[src/rtl/ss_pkg.sv]
// Shared types and constants for the serial frame deserializer.
// The counter width is a function because it depends on the instantiating module's DATA_W.
package ss_pkg;

    typedef enum logic [1:0] {
        IDLE   = 2'd0,
        DATA   = 2'd1,
        PARITY = 2'd2,
        STOP   = 2'd3
    } state_e;

    localparam logic IDLE_LEVEL  = 1'b1;
    localparam logic START_LEVEL = 1'b0;

    function automatic int cnt_width(input int data_w);
        return (data_w > 2) ? $clog2(data_w) : 1;
    endfunction

endpackage

[src/rtl/ss_bit_collector.sv]
// Data-bit collector: direction-selectable shift register, bit counter,
// last-bit flag and running XOR of the collected data bits.
module ss_bit_collector
    import ss_pkg::*;
#(
    parameter int DATA_W = 8
) (
    input  logic              clk,
    input  logic              rst_n,
    input  logic              clear_i,
    input  logic              shift_i,
    input  logic              msb_first_i,
    input  logic              bit_i,
    output logic [DATA_W-1:0] word_o,
    output logic              last_o,
    output logic              parity_o
);

    localparam int CNT_W = cnt_width(DATA_W);

    logic [DATA_W-1:0] shift_q, shift_d;
    logic [CNT_W-1:0]  cnt_q, cnt_d;
    logic              xor_q, xor_d;

    // Clear only resets the counter and parity; every data bit of the shift
    // register is overwritten before the word is used.
    always_comb begin
        shift_d = shift_q;
        cnt_d   = cnt_q;
        xor_d   = xor_q;
        if (clear_i) begin
            cnt_d = '0;
            xor_d = 1'b0;
        end else if (shift_i) begin
            if (msb_first_i) begin
                shift_d = {shift_q[DATA_W-2:0], bit_i};
            end else begin
                shift_d = {bit_i, shift_q[DATA_W-1:1]};
            end
            cnt_d = cnt_q + CNT_W'(1);
            xor_d = xor_q ^ bit_i;
        end
    end

    always_ff @(posedge clk or negedge rst_n) begin
        if (!rst_n) begin
            shift_q <= '0;
            cnt_q   <= '0;
            xor_q   <= 1'b0;
        end else begin
            shift_q <= shift_d;
            cnt_q   <= cnt_d;
            xor_q   <= xor_d;
        end
    end

    assign word_o   = shift_q;
    assign last_o   = (cnt_q == CNT_W'(DATA_W - 1));
    assign parity_o = xor_q;

endmodule

[src/rtl/ss_frame_deser.sv]
// Frame deserializer: start bit, DATA_W data bits, optional even parity, stop bit,
// sampled only on bit_en cycles; reports the word plus parity/framing errors.
module ss_frame_deser
    import ss_pkg::*;
#(
    parameter int DATA_W     = 8,
    parameter bit PARITY_EN  = 1'b1,
    parameter bit ERR_STICKY = 1'b0
) (
    input  logic              clk,
    input  logic              rst_n,
    input  logic              ena,
    input  logic              serial_in,
    input  logic              bit_en,
    input  logic              msb_first,
    output logic [DATA_W-1:0] data_out,
    output logic              data_valid,
    output logic              parity_err,
    output logic              frame_err,
    output logic              busy
);

    state_e            state_q;
    logic              order_q;
    logic              perr_q;
    logic [DATA_W-1:0] data_q;
    logic              valid_q;
    logic              parity_err_q;
    logic              frame_err_q;

    logic [DATA_W-1:0] word;
    logic              last_bit;
    logic              data_xor;
    logic              start_seen;
    logic              clear_bits;
    logic              shift_bit;

    assign start_seen = ena && bit_en && (state_q == IDLE) && (serial_in == START_LEVEL);
    assign clear_bits = !ena || start_seen;
    assign shift_bit  = ena && bit_en && (state_q == DATA);

    ss_bit_collector #(
        .DATA_W (DATA_W)
    ) u_collector (
        .clk         (clk),
        .rst_n       (rst_n),
        .clear_i     (clear_bits),
        .shift_i     (shift_bit),
        .msb_first_i (order_q),
        .bit_i       (serial_in),
        .word_o      (word),
        .last_o      (last_bit),
        .parity_o    (data_xor)
    );

    // Pulses default low every cycle; sticky flags only change when a frame ends.
    always_ff @(posedge clk or negedge rst_n) begin
        if (!rst_n) begin
            state_q      <= IDLE;
            order_q      <= 1'b0;
            perr_q       <= 1'b0;
            data_q       <= '0;
            valid_q      <= 1'b0;
            parity_err_q <= 1'b0;
            frame_err_q  <= 1'b0;
        end else begin
            valid_q <= 1'b0;
            if (!ERR_STICKY) begin
                parity_err_q <= 1'b0;
                frame_err_q  <= 1'b0;
            end
            if (!ena) begin
                state_q <= IDLE;
            end else if (bit_en) begin
                case (state_q)
                    IDLE: begin
                        if (serial_in == START_LEVEL) begin
                            state_q <= DATA;
                            order_q <= msb_first;
                        end
                    end
                    DATA: begin
                        if (last_bit) begin
                            state_q <= PARITY_EN ? PARITY : STOP;
                        end
                    end
                    PARITY: begin
                        perr_q  <= data_xor ^ serial_in;
                        state_q <= STOP;
                    end
                    STOP: begin
                        state_q <= IDLE;
                        if (serial_in == IDLE_LEVEL) begin
                            data_q       <= word;
                            valid_q      <= 1'b1;
                            parity_err_q <= PARITY_EN && perr_q;
                            frame_err_q  <= 1'b0;
                        end else begin
                            frame_err_q <= 1'b1;
                        end
                    end
                    default: state_q <= IDLE;
                endcase
            end
        end
    end

    assign data_out   = data_q;
    assign data_valid = valid_q;
    assign parity_err = parity_err_q;
    assign frame_err  = frame_err_q;
    assign busy       = (state_q != IDLE);

endmodule

[config.mk]
export PLATFORM = ihp-sg13g2
export DESIGN_NAME = ss_frame_deser
export DESIGN_NICKNAME = d
export VERILOG_FILES = /design/src/rtl/ss_pkg.sv /design/src/rtl/ss_bit_collector.sv /design/src/rtl/ss_frame_deser.sv
export SDC_FILE = /design/constraint.sdc
export NUM_CORES = 1
export LEC_CHECK = 0
export BUFFER_PORTS_ARGS = -buffer_cell sg13g2_buf_1
export CAP_MARGIN = 15
export CORE_MARGIN = 30
export CORE_UTILIZATION = 56
export DETAILED_ROUTE_END_ITERATION = 12
export PLACE_DENSITY = 0.8
export SLEW_MARGIN = 10
export SYNTH_ARGS = -nofsm -noshare
export SYNTH_HDL_FRONTEND = slang
export SYNTH_SLANG_ARGS = --single-unit
[constraint.sdc]
create_clock -name clk -period 1.1 [get_ports clk]
set_clock_uncertainty 0.15 [all_clocks]
set_input_delay 0.22 -clock clk [delete_from_list [all_inputs] [get_ports clk]]
set_output_delay 0.22 -clock clk [all_outputs]
set_load 0.03 [all_outputs]
==> impl.org, run 1 <==
** Power and ir drop
- The completed layout was analyzed and its total power is 1.93 mW.
- Switching share of power :: 0.159
- Leakage power :: 89.5 nW
- Total net switching power :: 0.306 mW
- Share of power burned in registers :: 0.756
- Of the total power, the clock network draws 0.147.
- Power spread over the standard cell area amounts to 747 mW/mm^2.
- Of the total power, combinational logic draws 0.097.
- Design internal power :: 1.62 mW
- The worst-case IR drop observed on VDD is 2.46 mV.

** Min path
- In this run the worst hold path is classified as input port to flip-flop.
- Worst hold path stage count :: 2
- Startpoint of the tightest hold check path :: msb_first
- The path with the worst hold slack has its endpoint at order_q$_DFFE_PN0P_.

** Setup path
- Register-to-register setup slack :: 70 ps
- The worst setup path is captured at an output port.
- Data required time at the worst endpoint :: 730 ps
- Critical path class :: flip-flop to output port
- STA classifies the critical path startpoint as a flip-flop.
- The number of cells on the worst reg-to-reg path is 4.
- Arrival time reported for the critical path endpoint :: 690 ps
- The worst register-to-register path begins at state_q[0]$_DFFE_PN0P_.
- Maximum fanout along the worst path :: 5
- Terminus of the critical flop-to-flop path :: data_out[1]$_DFFE_PN0P_

** Yosys
- Of the synthesized area, sequential elements account for 0.584.
- Mapped Avg Cell Area :: 22.2 sq um
- Top-area cell type share of the netlist area :: 0.584
- After synthesis, the cell types taking the most area are dfrbpq_1, mux2_1, a21oi_1, nor3_1, o21ai_1.
- Synthesis instantiated 23 different standard cells from the library.
- After synthesis the cells add up to 0.00226 sq mm.
- For this run, the number of Yosys warnings is 1.
- Synth Net Count :: 108
- Of all cell types, the one taking the most synthesized area is dfrbpq_1.
- Cell count after synthesis :: 102
- Number of synthesized register bits :: 27

** Layout
- Antenna diode count :: 0
- Final layout net count :: 145
- Layout overhead on the synthesized area :: 14.0%
- Post-route cell area :: 0.00258 sq mm
- Layout cell share with drive strength beyond 1 :: 0.123
- The library cells used most frequently in the layout, excluding fill and tap cells, are buf_1, mux2_1, dfrbpq_1, inv_1, buf_2.
- Number of inserted filler cells in the final layout :: 182
- Once layout is complete, the utilization of the core stands at 0.679.
- The library cell used most frequently in the layout, excluding fill and tap cells, is buf_1.

** Place
- The congestion estimate from routability-driven global placement came to 0.491.
- The count of buffers added on input and output ports is 17.
- Prior to clock tree synthesis, the placed netlist has a worst setup slack of -10.5 ps.
- The HPWL after detailed placement is 2750 microns.
- Summing all placed instances gives a cell area of 0.00250 sq mm.

** Drt
- The first detailed-routing pass ran for 4 iterations.
- Final routed wirelength across all metal layers :: 3510 microns
- Dividing the detail-routed wire length by the instance count gives 25.4 microns.
- Vias per cell :: 6.25
- The first routing iteration left 77 violations.
- For this run, design rule violations remaining after detail routing come to 0.
- Count of nets left with antenna violations after detail routing :: 0
- Vias :: 862

** Timing
- Based on the critical path, the design can be clocked at up to 946 MHz.
- Worst hold slack after final layout :: 53.5 ps
- Setup slack on the critical path of the routed design comes to 43.2 ps.
- The max-slew violation count is 0.
- Slew HR :: 0.894
- Final Hold Fails :: 0
- Post-route clock period utilization :: 0.961
- Final setup violation count :: 0
- Measured slew at the worst slew-check pin :: 266 ps
- The number of max-fanout violations in the final report was 0.
- Time the worst path needs with I/O delays and setup :: 1060 ps

** CTS
- Clock-pin slew was measured on the worst setup and hold paths at 80 ps.
- The number of clock buffers added by TritonCTS is 5.
- CTS placed an instance of buf_2 at the clock tree root.
- The clock reaches the later pin of the worst-skew pair after 200 ps.
- The clock passes through at most 2 buffers.
- Clock tree synthesis found a total of 27 sinks.
- CTS H-tree lvls :: 2
- TritonCTS built the clock tree.

** GRT
- Metal4 GRT Util :: 0
- Overflow after GRT :: 0
- Global routing usage on Metal3 :: 0.0525
- In the global route stage, overall resource usage came out at 0.0334.
- Pin count of the biggest net entering global routing :: 9
- Via count of the first global-routing pass :: 902
- The global routing stage identified its most utilized layer as Metal2.
- Global-route wire length before repair :: 5640 microns
- For this run, global-route usage on Metal2 was measured as 0.0847.
- The number of antenna violations at the first check in global routing came to 0.

** Floorplan
- Die area :: 0.0153 sq mm
- Die width :: 124 microns
- The design received a total of 0 well taps at floorplan.
- Initial Util :: 0.595
- Area of the core :: 0.00380 sq mm
- The die is 124 microns tall.
- 18 I/O pins were placed.
- Number of placement rows :: 16

** Run status
- Run status :: finished clean

** Flow run
- The tool flagged a number of max-cap violations equal to 0.
-- registers in the layout, indices dropped and copies added (netlist names) --
register	cells
order_q	1
data_out	8
u_collector.cnt_q	3
u_collector.word_o	8
perr_q	1
parity_err	1
u_collector.parity_o	1
frame_err	1
data_valid	1
state_q	2
-- metrics by stage --
| stage | cells | TNS (ps) |
|---|---|---|
| 5_1_grt | 138 | -4.47 |
| 3_5_place_dp | 129 | -16.5 |
| 6_report | 138 | 0 |
| 3_3_place_gp | 129 | 0 |
| 2_1_floorplan | 102 | 0 |
| 4_1_cts | 135 | 0 |
-- power groups by stage --
stage	Sequential [mW]	Combinational (mW)	Clock [mW]
6_report	1.46	0.188	0.283
5_1_grt	1.46	0.204	0.336
4_1_cts	1.46	0.186	0.295
3_5_place_dp	1.49	0.185	0
3_3_place_gp	1.48	0.181	0
2_1_floorplan	1.47	0.135	0
-- worst max path at each step --
| stage | from | end | slack (ps) | cells past startpoint |
|---|---|---|---|---|
| finish | state_q[0]$_DFFE_PN0P_ | busy | 40 | 2 |
| CTS | state_q[0]$_DFFE_PN0P_ | busy | 7 | 2 |
| detailed placement | bit_en | u_collector.cnt_q[1]$_DFFE_PN0P_ | -10 | 5 |
| global route | state_q[0]$_DFFE_PN0P_ | busy | -4 | 2 |
| global placement | bit_en | data_out[2]$_DFFE_PN0P_ | 30 | 5 |
| floorplan | bit_en | data_out[0]$_DFFE_PN0P_ | 80 | 5 |
-- cell type report --
cell class / instances / area (sq um) / area share
Clock inverter: 1 / 5.44 / 0.00211
Sequential cell: 27 / 1330 / 0.514
Multi-Input combinational cell: 65 / 849 / 0.329
Clock buffer: 5 / 45.4 / 0.0176
Inverter: 6 / 32.7 / 0.0126
Timing Repair Buffer: 34 / 323 / 0.125
-- kinds of logic (layout without fill, tap and decap cells) --
family,after synthesis,after routing,synth area share
xor gates and xnor gates,1,1,0.00641
and+or+nand+nor,28,28,0.124
buffers and inverters,10,46,0.0409
muxes,25,25,0.200
DFF,27,27,0.584
AOI/OAI and AO/OA,11,11,0.0441
-- synthesized netlist by cell type, drive strengths merged --
library cell and n:
dfrbpq 27, mux2 25, a21oi 6, inv 6, nor3 6, o21ai 5, buf 4, nand2 4
nor4 4, and2 2, and3 2, and4 2, nand4 2, nor2 2, nand2b 1, nand3 1
nor2b 1, or2 1, xor2 1
-- layer usage --
metal,up-vias,routed length [microns]
Metal3,14,1490
Metal4,0,49
Metal1,459,-
Metal2,389,1960
Metal5,-,0
-- what timing repair did --
item | in CTS | in global routing
resized for setup | 3 | 0
setup buffers | 0 | 3
endpoints found under the setup margin | 1 | 1
hold buffers | 0 | 0
-- critical path, cell delays in order, from the launching register on --
cell,delay [ps]
dfrbpq_2,220
or2_1,140
buf_2,120
No activity file was read; power rests on OpenSTA's default activity.
==> inputs of run 2 (changes only) <==
CORE_AREA = 30 30 93 96   (was unset)
CORE_MARGIN = unset   (was 30)
CORE_UTILIZATION = unset   (was 56)
DIE_AREA = 0 0 123 126   (was unset)
PLACE_DENSITY = 0.83   (was 0.8)
REMOVE_ABC_BUFFERS = 1   (was unset)
clock period = 1.3 ns   (was 1.1 ns; I/O delays follow)
==> run 2 against run 1 <==
Compared with the run above:
- global-route usage down 0.18 points
- clock-buffer cell count unchanged
- hold slack better by 38 ps
- first-iteration DRC count down 21%
- sequential power fell by 16%
- via count shrank 3.1%
- final cell count decreased by 4.3%
- final area fell by 4.0%
==> impl.org, run 2 (same netlist as run 1, synthesis figures left out) <==
** Run status
- The flow ran to the end, and the final reports show no timing, DRC or antenna violations.

** Power and ir drop
- The analysis attributes to cell leakage a power of 108 nW.
- Of the total power, the share spent switching nets is 0.154.
- Cell internal power was estimated by the tool at 1.36 mW.
- Of the total power, registers draw 0.767.
- Portion of total power attributed to the clock network :: 0.145
- Worst supply voltage drop on vdd :: 2.36 mV
- Total net switching power :: 0.247 mW
- Part of the power in combinational logic :: 0.088
- Total power for the finished layout comes to 1.61 mW.
- Power per cell area :: 649 mW/mm^2

** Timing
- Slew HR :: 0.901
- Max-fanout violation count :: 0
- Measured slew at the worst slew-check pin :: 248 ps
- The max-slew violation count is 0.
- Time the worst path needs with I/O delays and setup :: 1200 ps
- Setup violations remaining at the end of the flow were counted as 0.
- Max Fclk :: 835 MHz
- Post-route clock period utilization :: 0.921
- The final hold violation count was 0.
- Setup repair after global routing left no endpoint under its margin.
- Across all hold checks on the routed design, the worst slack comes to 91.3 ps.

** CTS
- Clock-pin slew on the worst setup and hold paths :: 70 ps
- Number of clock sinks :: 27
- CTS H-tree lvls :: 2
- Maximum count of clock buffers along a single path :: 2
- After clock tree synthesis, the flow added hold-fix buffers numbering 0.
- Root Buffer :: buf_2
- TritonCTS built the clock tree.
- CTS Buf Count :: 5
- Number of buffers inserted by post-CTS setup repair :: 0
- The clock reaches the later pin of the worst-skew pair after 200 ps.

** Setup path
- Delay of the slowest critical-path stage :: 220 ps
- Data on the critical path arrives at its endpoint at 790 ps.
- The startpoint identified for the worst register-to-register timing path is state_q[0]$_DFFE_PN0P_.
- Slowest stage cell, crit path :: dfrbpq_2
- Across all register-to-register paths, the minimum setup slack is 180 ps.
- The number of buffers and inverters on the critical path is 2.
- Of all nets on the critical path, the largest fanout is 6.
- Ordered cell list for the critical path :: buf_1 -> or2_1 -> buf_2
- Critical path endpoint category :: output port
- The worst register-to-register path ends at u_collector.cnt_q[1]$_DFFE_PN0P_.
- Cell family with most CP delay :: flip-flops
- STA classifies the critical path startpoint as a flip-flop.
- Worst-case reg-to-reg path depth :: 4
- Data required time at the worst endpoint :: 890 ps
- Critical path class :: flip-flop to output port

** Floorplan
- Die width :: 123 microns
- The die is 126 microns tall.
- The core region is 0.00401 sq mm.
- Number of top-level design ports :: 18
- Row generation in the floorplan step produced 17 rows.
- The initial utilization of the core area, before any placement, comes to 0.565.
- The die covers 0.0155 sq mm.
- The flow inserted 0 tap cells.

** GRT
- Global-route wire length before repair :: 5360 microns
- Overall track demand over capacity in global routing :: 0.0316
- Overflow after GRT :: 0
- The number of global-route vias before repair was 874.
- The number of antenna violations at the first check in global routing was 0.
- Entering global routing, the biggest net connects 9 pins.

** Layout
- Final cell utilization of the core :: 0.618
- Number of inserted filler cells in the final layout :: 197
- Layout overhead on the synthesized area :: 9.46%
- Of the cells placed in the final design, the portion with a size suffix greater than 1 is 0.0833.
- Antenna diode count :: 0
- In the layout the commonest cells are dfrbpq_1, buf_1, mux2_1, inv_1.
- The final layout contains 139 nets.

** Drt
- Detailed router's first-iteration violation count :: 61
- Wire length on Metal3 :: 1550 microns
- For this run, the detailed router's first-pass iteration total came to 4.
- Signal routing reaches up to Metal5.
- Final routed wirelength across all metal layers :: 3390 microns
- Detail Route Metal4 WL :: 106 microns
- Count of unresolved DRC violations after routing :: 0
- Wire length per cell :: 25.7 microns
- Count of nets left with antenna violations after detail routing :: 0
- In the final routing, the length of wire on Metal2 measures 1710 microns.
- Vias :: 835
- In the routed layout, each cell is associated on average with a via count of 6.33.

** Min path
- Worst hold path stage count :: 2
- The startpoint identified for the worst hold timing path is msb_first.
- Hold Path End :: order_q$_DFFE_PN0P_
- The path class of the tightest hold or removal check is input port to flip-flop.

** Place
- The count of buffers added on input and output ports is 17.
- Detailed placement ended at an HPWL of 2690 microns.
- Routability-driven placement finished with a final weighted congestion of 0.490.

** Flow run
- The tool flagged a number of max-cap violations equal to 0.
[run 2: cell types whose count changed in the layout (fill, tap and decap cells not counted)]
cell,change
dfrbpq_2,-1
buf_1,-1
buf_8,-3
buf_4,-1
buf_2,-1
dfrbpq_1,+1
[run 2: per-layer routing]
metal / track usage / up-vias
Metal4: 0 / 2
Metal2: 0.0756 / 370
Metal3: 0.0536 / 18
Metal1: - / 445
Metal5: 0 / -
[run 2: area by class of cell]
cell class	count	area (sq um)	area share
flip-flops and latches	27	1320	0.534
multi-input cells	65	849	0.343
repair buffers	28	221	0.0893
clock buffers	5	45.4	0.0183
inverters	6	32.7	0.0132
clock inverters	1	5.44	0.00220
[run 2: worst max-delay path by stage]
stage	from	cells after the start	to	slack (ps)
5_1_grt	state_q[0]$_DFFE_PN0P_	3	busy	30
4_1_cts	state_q[0]$_DFFE_PN0P_	3	busy	10
3_3_place_gp	bit_en	5	data_out[7]$_DFFE_PN0P_	80
6_report	state_q[0]$_DFFE_PN0P_	3	busy	100
2_1_floorplan	bit_en	3	data_out[0]$_DFFE_PN0P_	-30
3_5_place_dp	bit_en	5	data_out[3]$_DFFE_PN0P_	0.7
[run 2: worst register-to-register path, stage by stage (launching register included)]
cell	delay [ps]
dfrbpq_2	230
buf_1	110
nor2b_2	200
a21oi_1	110
nor4_1	160
[run 2: power by group through the flow]
stage	Clock [mW]	Sequential [mW]	Combinational, mW
3_5_place_dp	0	1.26	0.140
4_1_cts	0.245	1.23	0.142
6_report	0.233	1.23	0.142
2_1_floorplan	0	1.25	0.0950
3_3_place_gp	0	1.25	0.138
5_1_grt	0.278	1.24	0.154
[run 2: timing repair]
| item | CTS | global route |
|---|---|---|
| setup endpoints to repair | 0 | 1 |
| gates resized for setup | 0 | 2 |
| endpoints found under the hold margin | 0 | 0 |
[run 2: metrics by stage]
stage | setup TNS (ps) | area (sq um) | setup WS (ps) | cells
2_1_floorplan | -252 | 2200 | -31.5 | 98
3_3_place_gp | 0 | 2420 | 78.9 | 126
3_5_place_dp | 0 | 2420 | 0.723 | 126
4_1_cts | 0 | 2470 | 14.1 | 132
5_1_grt | 0 | 2480 | 31.6 | 132
6_report | 0 | 2480 | 103 | 132
==> inputs of run 3 (changes only) <==
BUFFER_PORTS_ARGS = unset   (was -buffer_cell sg13g2_buf_1)
DONT_BUFFER_PORTS = 1   (was unset)
PLACE_DENSITY = 0.77   (was 0.83)
clock period = 1.2 ns   (was 1.3 ns; I/O delays follow)
==> run 3 against run 2 <==
Compared with the run above:
- via count shrank 1.2%
- largest power group unchanged
- register-to-register slack is essentially flat
- wire length fell by 2.6%
- setup slack worse by 22 ps
- flip-flop and latch count did not move
- clock power increased by 9.4%
- final area shrank 2.0%
- global-route usage decreased by 0.16 points
==> impl.org, run 3 (same netlist as run 1, synthesis figures left out) <==
** Run status
- The flow ran to the end, and the final reports show no timing, DRC or antenna violations.

** CTS
- The tree built by TritonCTS fans out to 27 sinks.
- Clock-pin slew on the worst setup and hold paths :: 70 ps
- Maximum count of clock buffers along a single path :: 2
- The H-tree was split into 2 levels.
- Clock latency on the worst-skew pair :: 200 ps
- TritonCTS built the clock tree.
- Root Buffer :: buf_2
- TritonCTS created 5 clock buffers.

** Floorplan
- The floorplan has 17 rows.
- For this configuration, the core starts out at a cell density of 0.565.
- Across the placement rows, the number of tap cells is 0.
- The floorplan step defined a core boundary enclosing 0.00401 sq mm.
- DIE HEIGHT :: 126 microns
- Number of top-level design ports :: 18
- The floorplan step defined a die boundary enclosing 0.0155 sq mm.
- Measured along the x axis, the die boundary spans 123 microns.

** Setup path
- Critical Path Source Type :: flip-flop
- For this run, the slowest stage of the critical path takes 250 ps.
- The worst setup path is captured at an output port.
- Data required time at the worst endpoint :: 810 ps
- Worst-case reg-to-reg path depth :: 4
- Of all nets on the critical path, the largest fanout is 8.
- Launch instance of the worst register-to-register path :: state_q[1]$_DFFE_PN0P_
- Register-to-register setup slack :: 170 ps
- Data on the critical path arrives at its endpoint at 730 ps.
- Traced cell by cell, the critical path runs through or2_1 -> buf_1.
- Slowest stage cell, crit path :: dfrbpq_2
- Terminus of the critical flop-to-flop path :: u_collector.cnt_q[1]$_DFFE_PN0P_
- Critical path class :: flip-flop to output port

** GRT
- Overflow after GRT :: 0
- Across every metal layer, demand over resource in global routing totals 0.0300.
- Initial antenna violation count :: 0
- Via count of the first global-routing pass :: 779
- The first global-routing pass estimated 5100 microns of wire.
- Pin count of the biggest net entering global routing :: 14

** Layout
- Fill cells in the final layout number 201.
- Commonest cells after routing, fill and taps aside :: dfrbpq_1, mux2_1, buf_1, inv_1
- Most frequent standard cell in the layout excluding fill and tap cells :: dfrbpq_1
- Final layout net count :: 127
- For this run, the share of the core covered by cells in the final layout is 0.606.
- Relative to the synthesized area, the layout overhead comes to 7.29%.
- The sequential cells in the finished layout cover a total of 0.00132 sq mm.
- Summing all multi-input logic gate instances after layout gives 849 sq um.
- Post-route cell area :: 0.00243 sq mm
- Of the cells placed in the final design, the portion with a size suffix greater than 1 is 0.0833.
- Antenna diode count :: 0

** Timing
- Max-slew violation total from the final report :: 0
- Setup violations remaining at the end of the flow were counted as 0.
- Time the worst path needs with I/O delays and setup :: 1120 ps
- The final hold violation count came to 0.
- Max-fanout violation count :: 0
- Post-route clock period utilization :: 0.932
- RSZ-0062 raised after global routing :: false
- At the pin with the least slew margin, the transition time is 259 ps.
- Measured against its own limit, the worst slew margin works out to 0.897.
- Max Fclk :: 894 MHz

** Drt
- Count of unresolved DRC violations after routing :: 0
- Detailed router's first-iteration violation count :: 50
- Wires add up to 3300 microns.
- Pre-Repair DR Iteration Count :: 4
- Detail Route Metal4 WL :: 99 microns
- Highest routed layer :: Metal5
- Using the TritonRoute via totals, the vias-per-cell ratio works out to 6.88.
- Wire segments on Metal3 add up to 1500 microns in the final route.
- In the final routing, the length of wire on Metal2 measures 1690 microns.
- After detailed routing, the average wire length per cell comes to 27.5 microns.
- Count of nets left with antenna violations after detail routing :: 0
- The routed layout has 825 vias.

** Place
- Summing all placed instances gives a cell area of 0.00226 sq mm.
- RD Place Congestion :: 0.487
- Count of port buffers added during placement :: 0
- Detailed placement finished with a half-perimeter wire length of 2400 microns.

** Flow run
- Number of max-capacitance violations reported :: 0

** Min path
- Worst hold path stage count :: 2
- Worst hold path class :: input port to flip-flop
- Startpoint of the tightest hold check path :: bit_en
- The path with the worst hold slack has its endpoint at state_q[0]$_DFFE_PN0P_.

** Power and ir drop
- Dividing total power by cell area gives a power density of 718 mW/mm^2.
- VDD sags by at most 5.74 mV.
- Leakage power :: 111 nW
[run 3: cell count changes in the layout (fill, tap and decap cells not counted), sizes merged]
cell	previous run	this run
buf	33	15
dlygate4sd3	0	6
[run 3: worst max-delay path: cells and delay by family, from the launching register on]
family	cells	cell delay, ps
DFF	1	250
buffers and inverters	1	160
and+or+nand+nor	1	120
[run 3: worst max path at each step]
stage / startpoint / end / slack (ps) / cells past startpoint
2_1_floorplan: bit_en / data_out[0]$_DFFE_PN0P_ / -110 / 3
3_3_place_gp: bit_en / data_out[3]$_DFFE_PN0P_ / 130 / 4
3_5_place_dp: bit_en / data_out[6]$_DFFE_PN0P_ / 100 / 4
4_1_cts: state_q[0]$_DFFE_PN0P_ / busy / 10 / 2
5_1_grt: state_q[1]$_DFFE_PN0P_ / busy / 5 / 2
6_report: state_q[0]$_DFFE_PN0P_ / busy / 80 / 2
[run 3: what timing repair did]
| action | 4_1_cts | 5_1_grt |
|---|---|---|
| hold buffers | 5 | 1 |
| gates resized for setup | 0 | 1 |
| endpoints found under the hold margin | 13 | 1 |
| endpoints found under the setup margin | 0 | 1 |
| setup buffers | 0 | 0 |
[run 3: metal layers]
metal	global-route usage	vias to the layer above
Metal1	-	425
Metal2	0.0762	370
Metal3	0.0475	28
Metal4	0	2
Metal5	0	-
[run 3: layout make-up]
type | instances | area share
sequential | 27 | 0.545
clock inverter | 1 | 0.00224
clock buffer | 5 | 0.0187
multi-input combinational | 65 | 0.350
inverter | 6 | 0.0134
timing repair buffer | 16 | 0.0709
[run 3: power by group]
part           total (mW)  switching [mW]  internal, mW
clock network       0.255           0.168        0.0863
registers            1.34          0.0385          1.30
logic               0.153          0.0553        0.0974
total                1.74           0.262          1.48
[run 3: metrics by stage]
step | setup TNS, ps | setup slack, ps | cells | hold WS, ps | power [mW]
3_3_place_gp | 0 | 134 | 106 | 118 | 1.49
6_report | 0 | 81.3 | 120 | 31.1 | 1.74
3_5_place_dp | 0 | 100 | 106 | 119 | 1.49
4_1_cts | 0 | 11.9 | 117 | 2.05 | 1.75
5_1_grt | 0 | 5.34 | 120 | 17.7 | 1.80
2_1_floorplan | -903 | -112 | 98 | 100 | 1.46
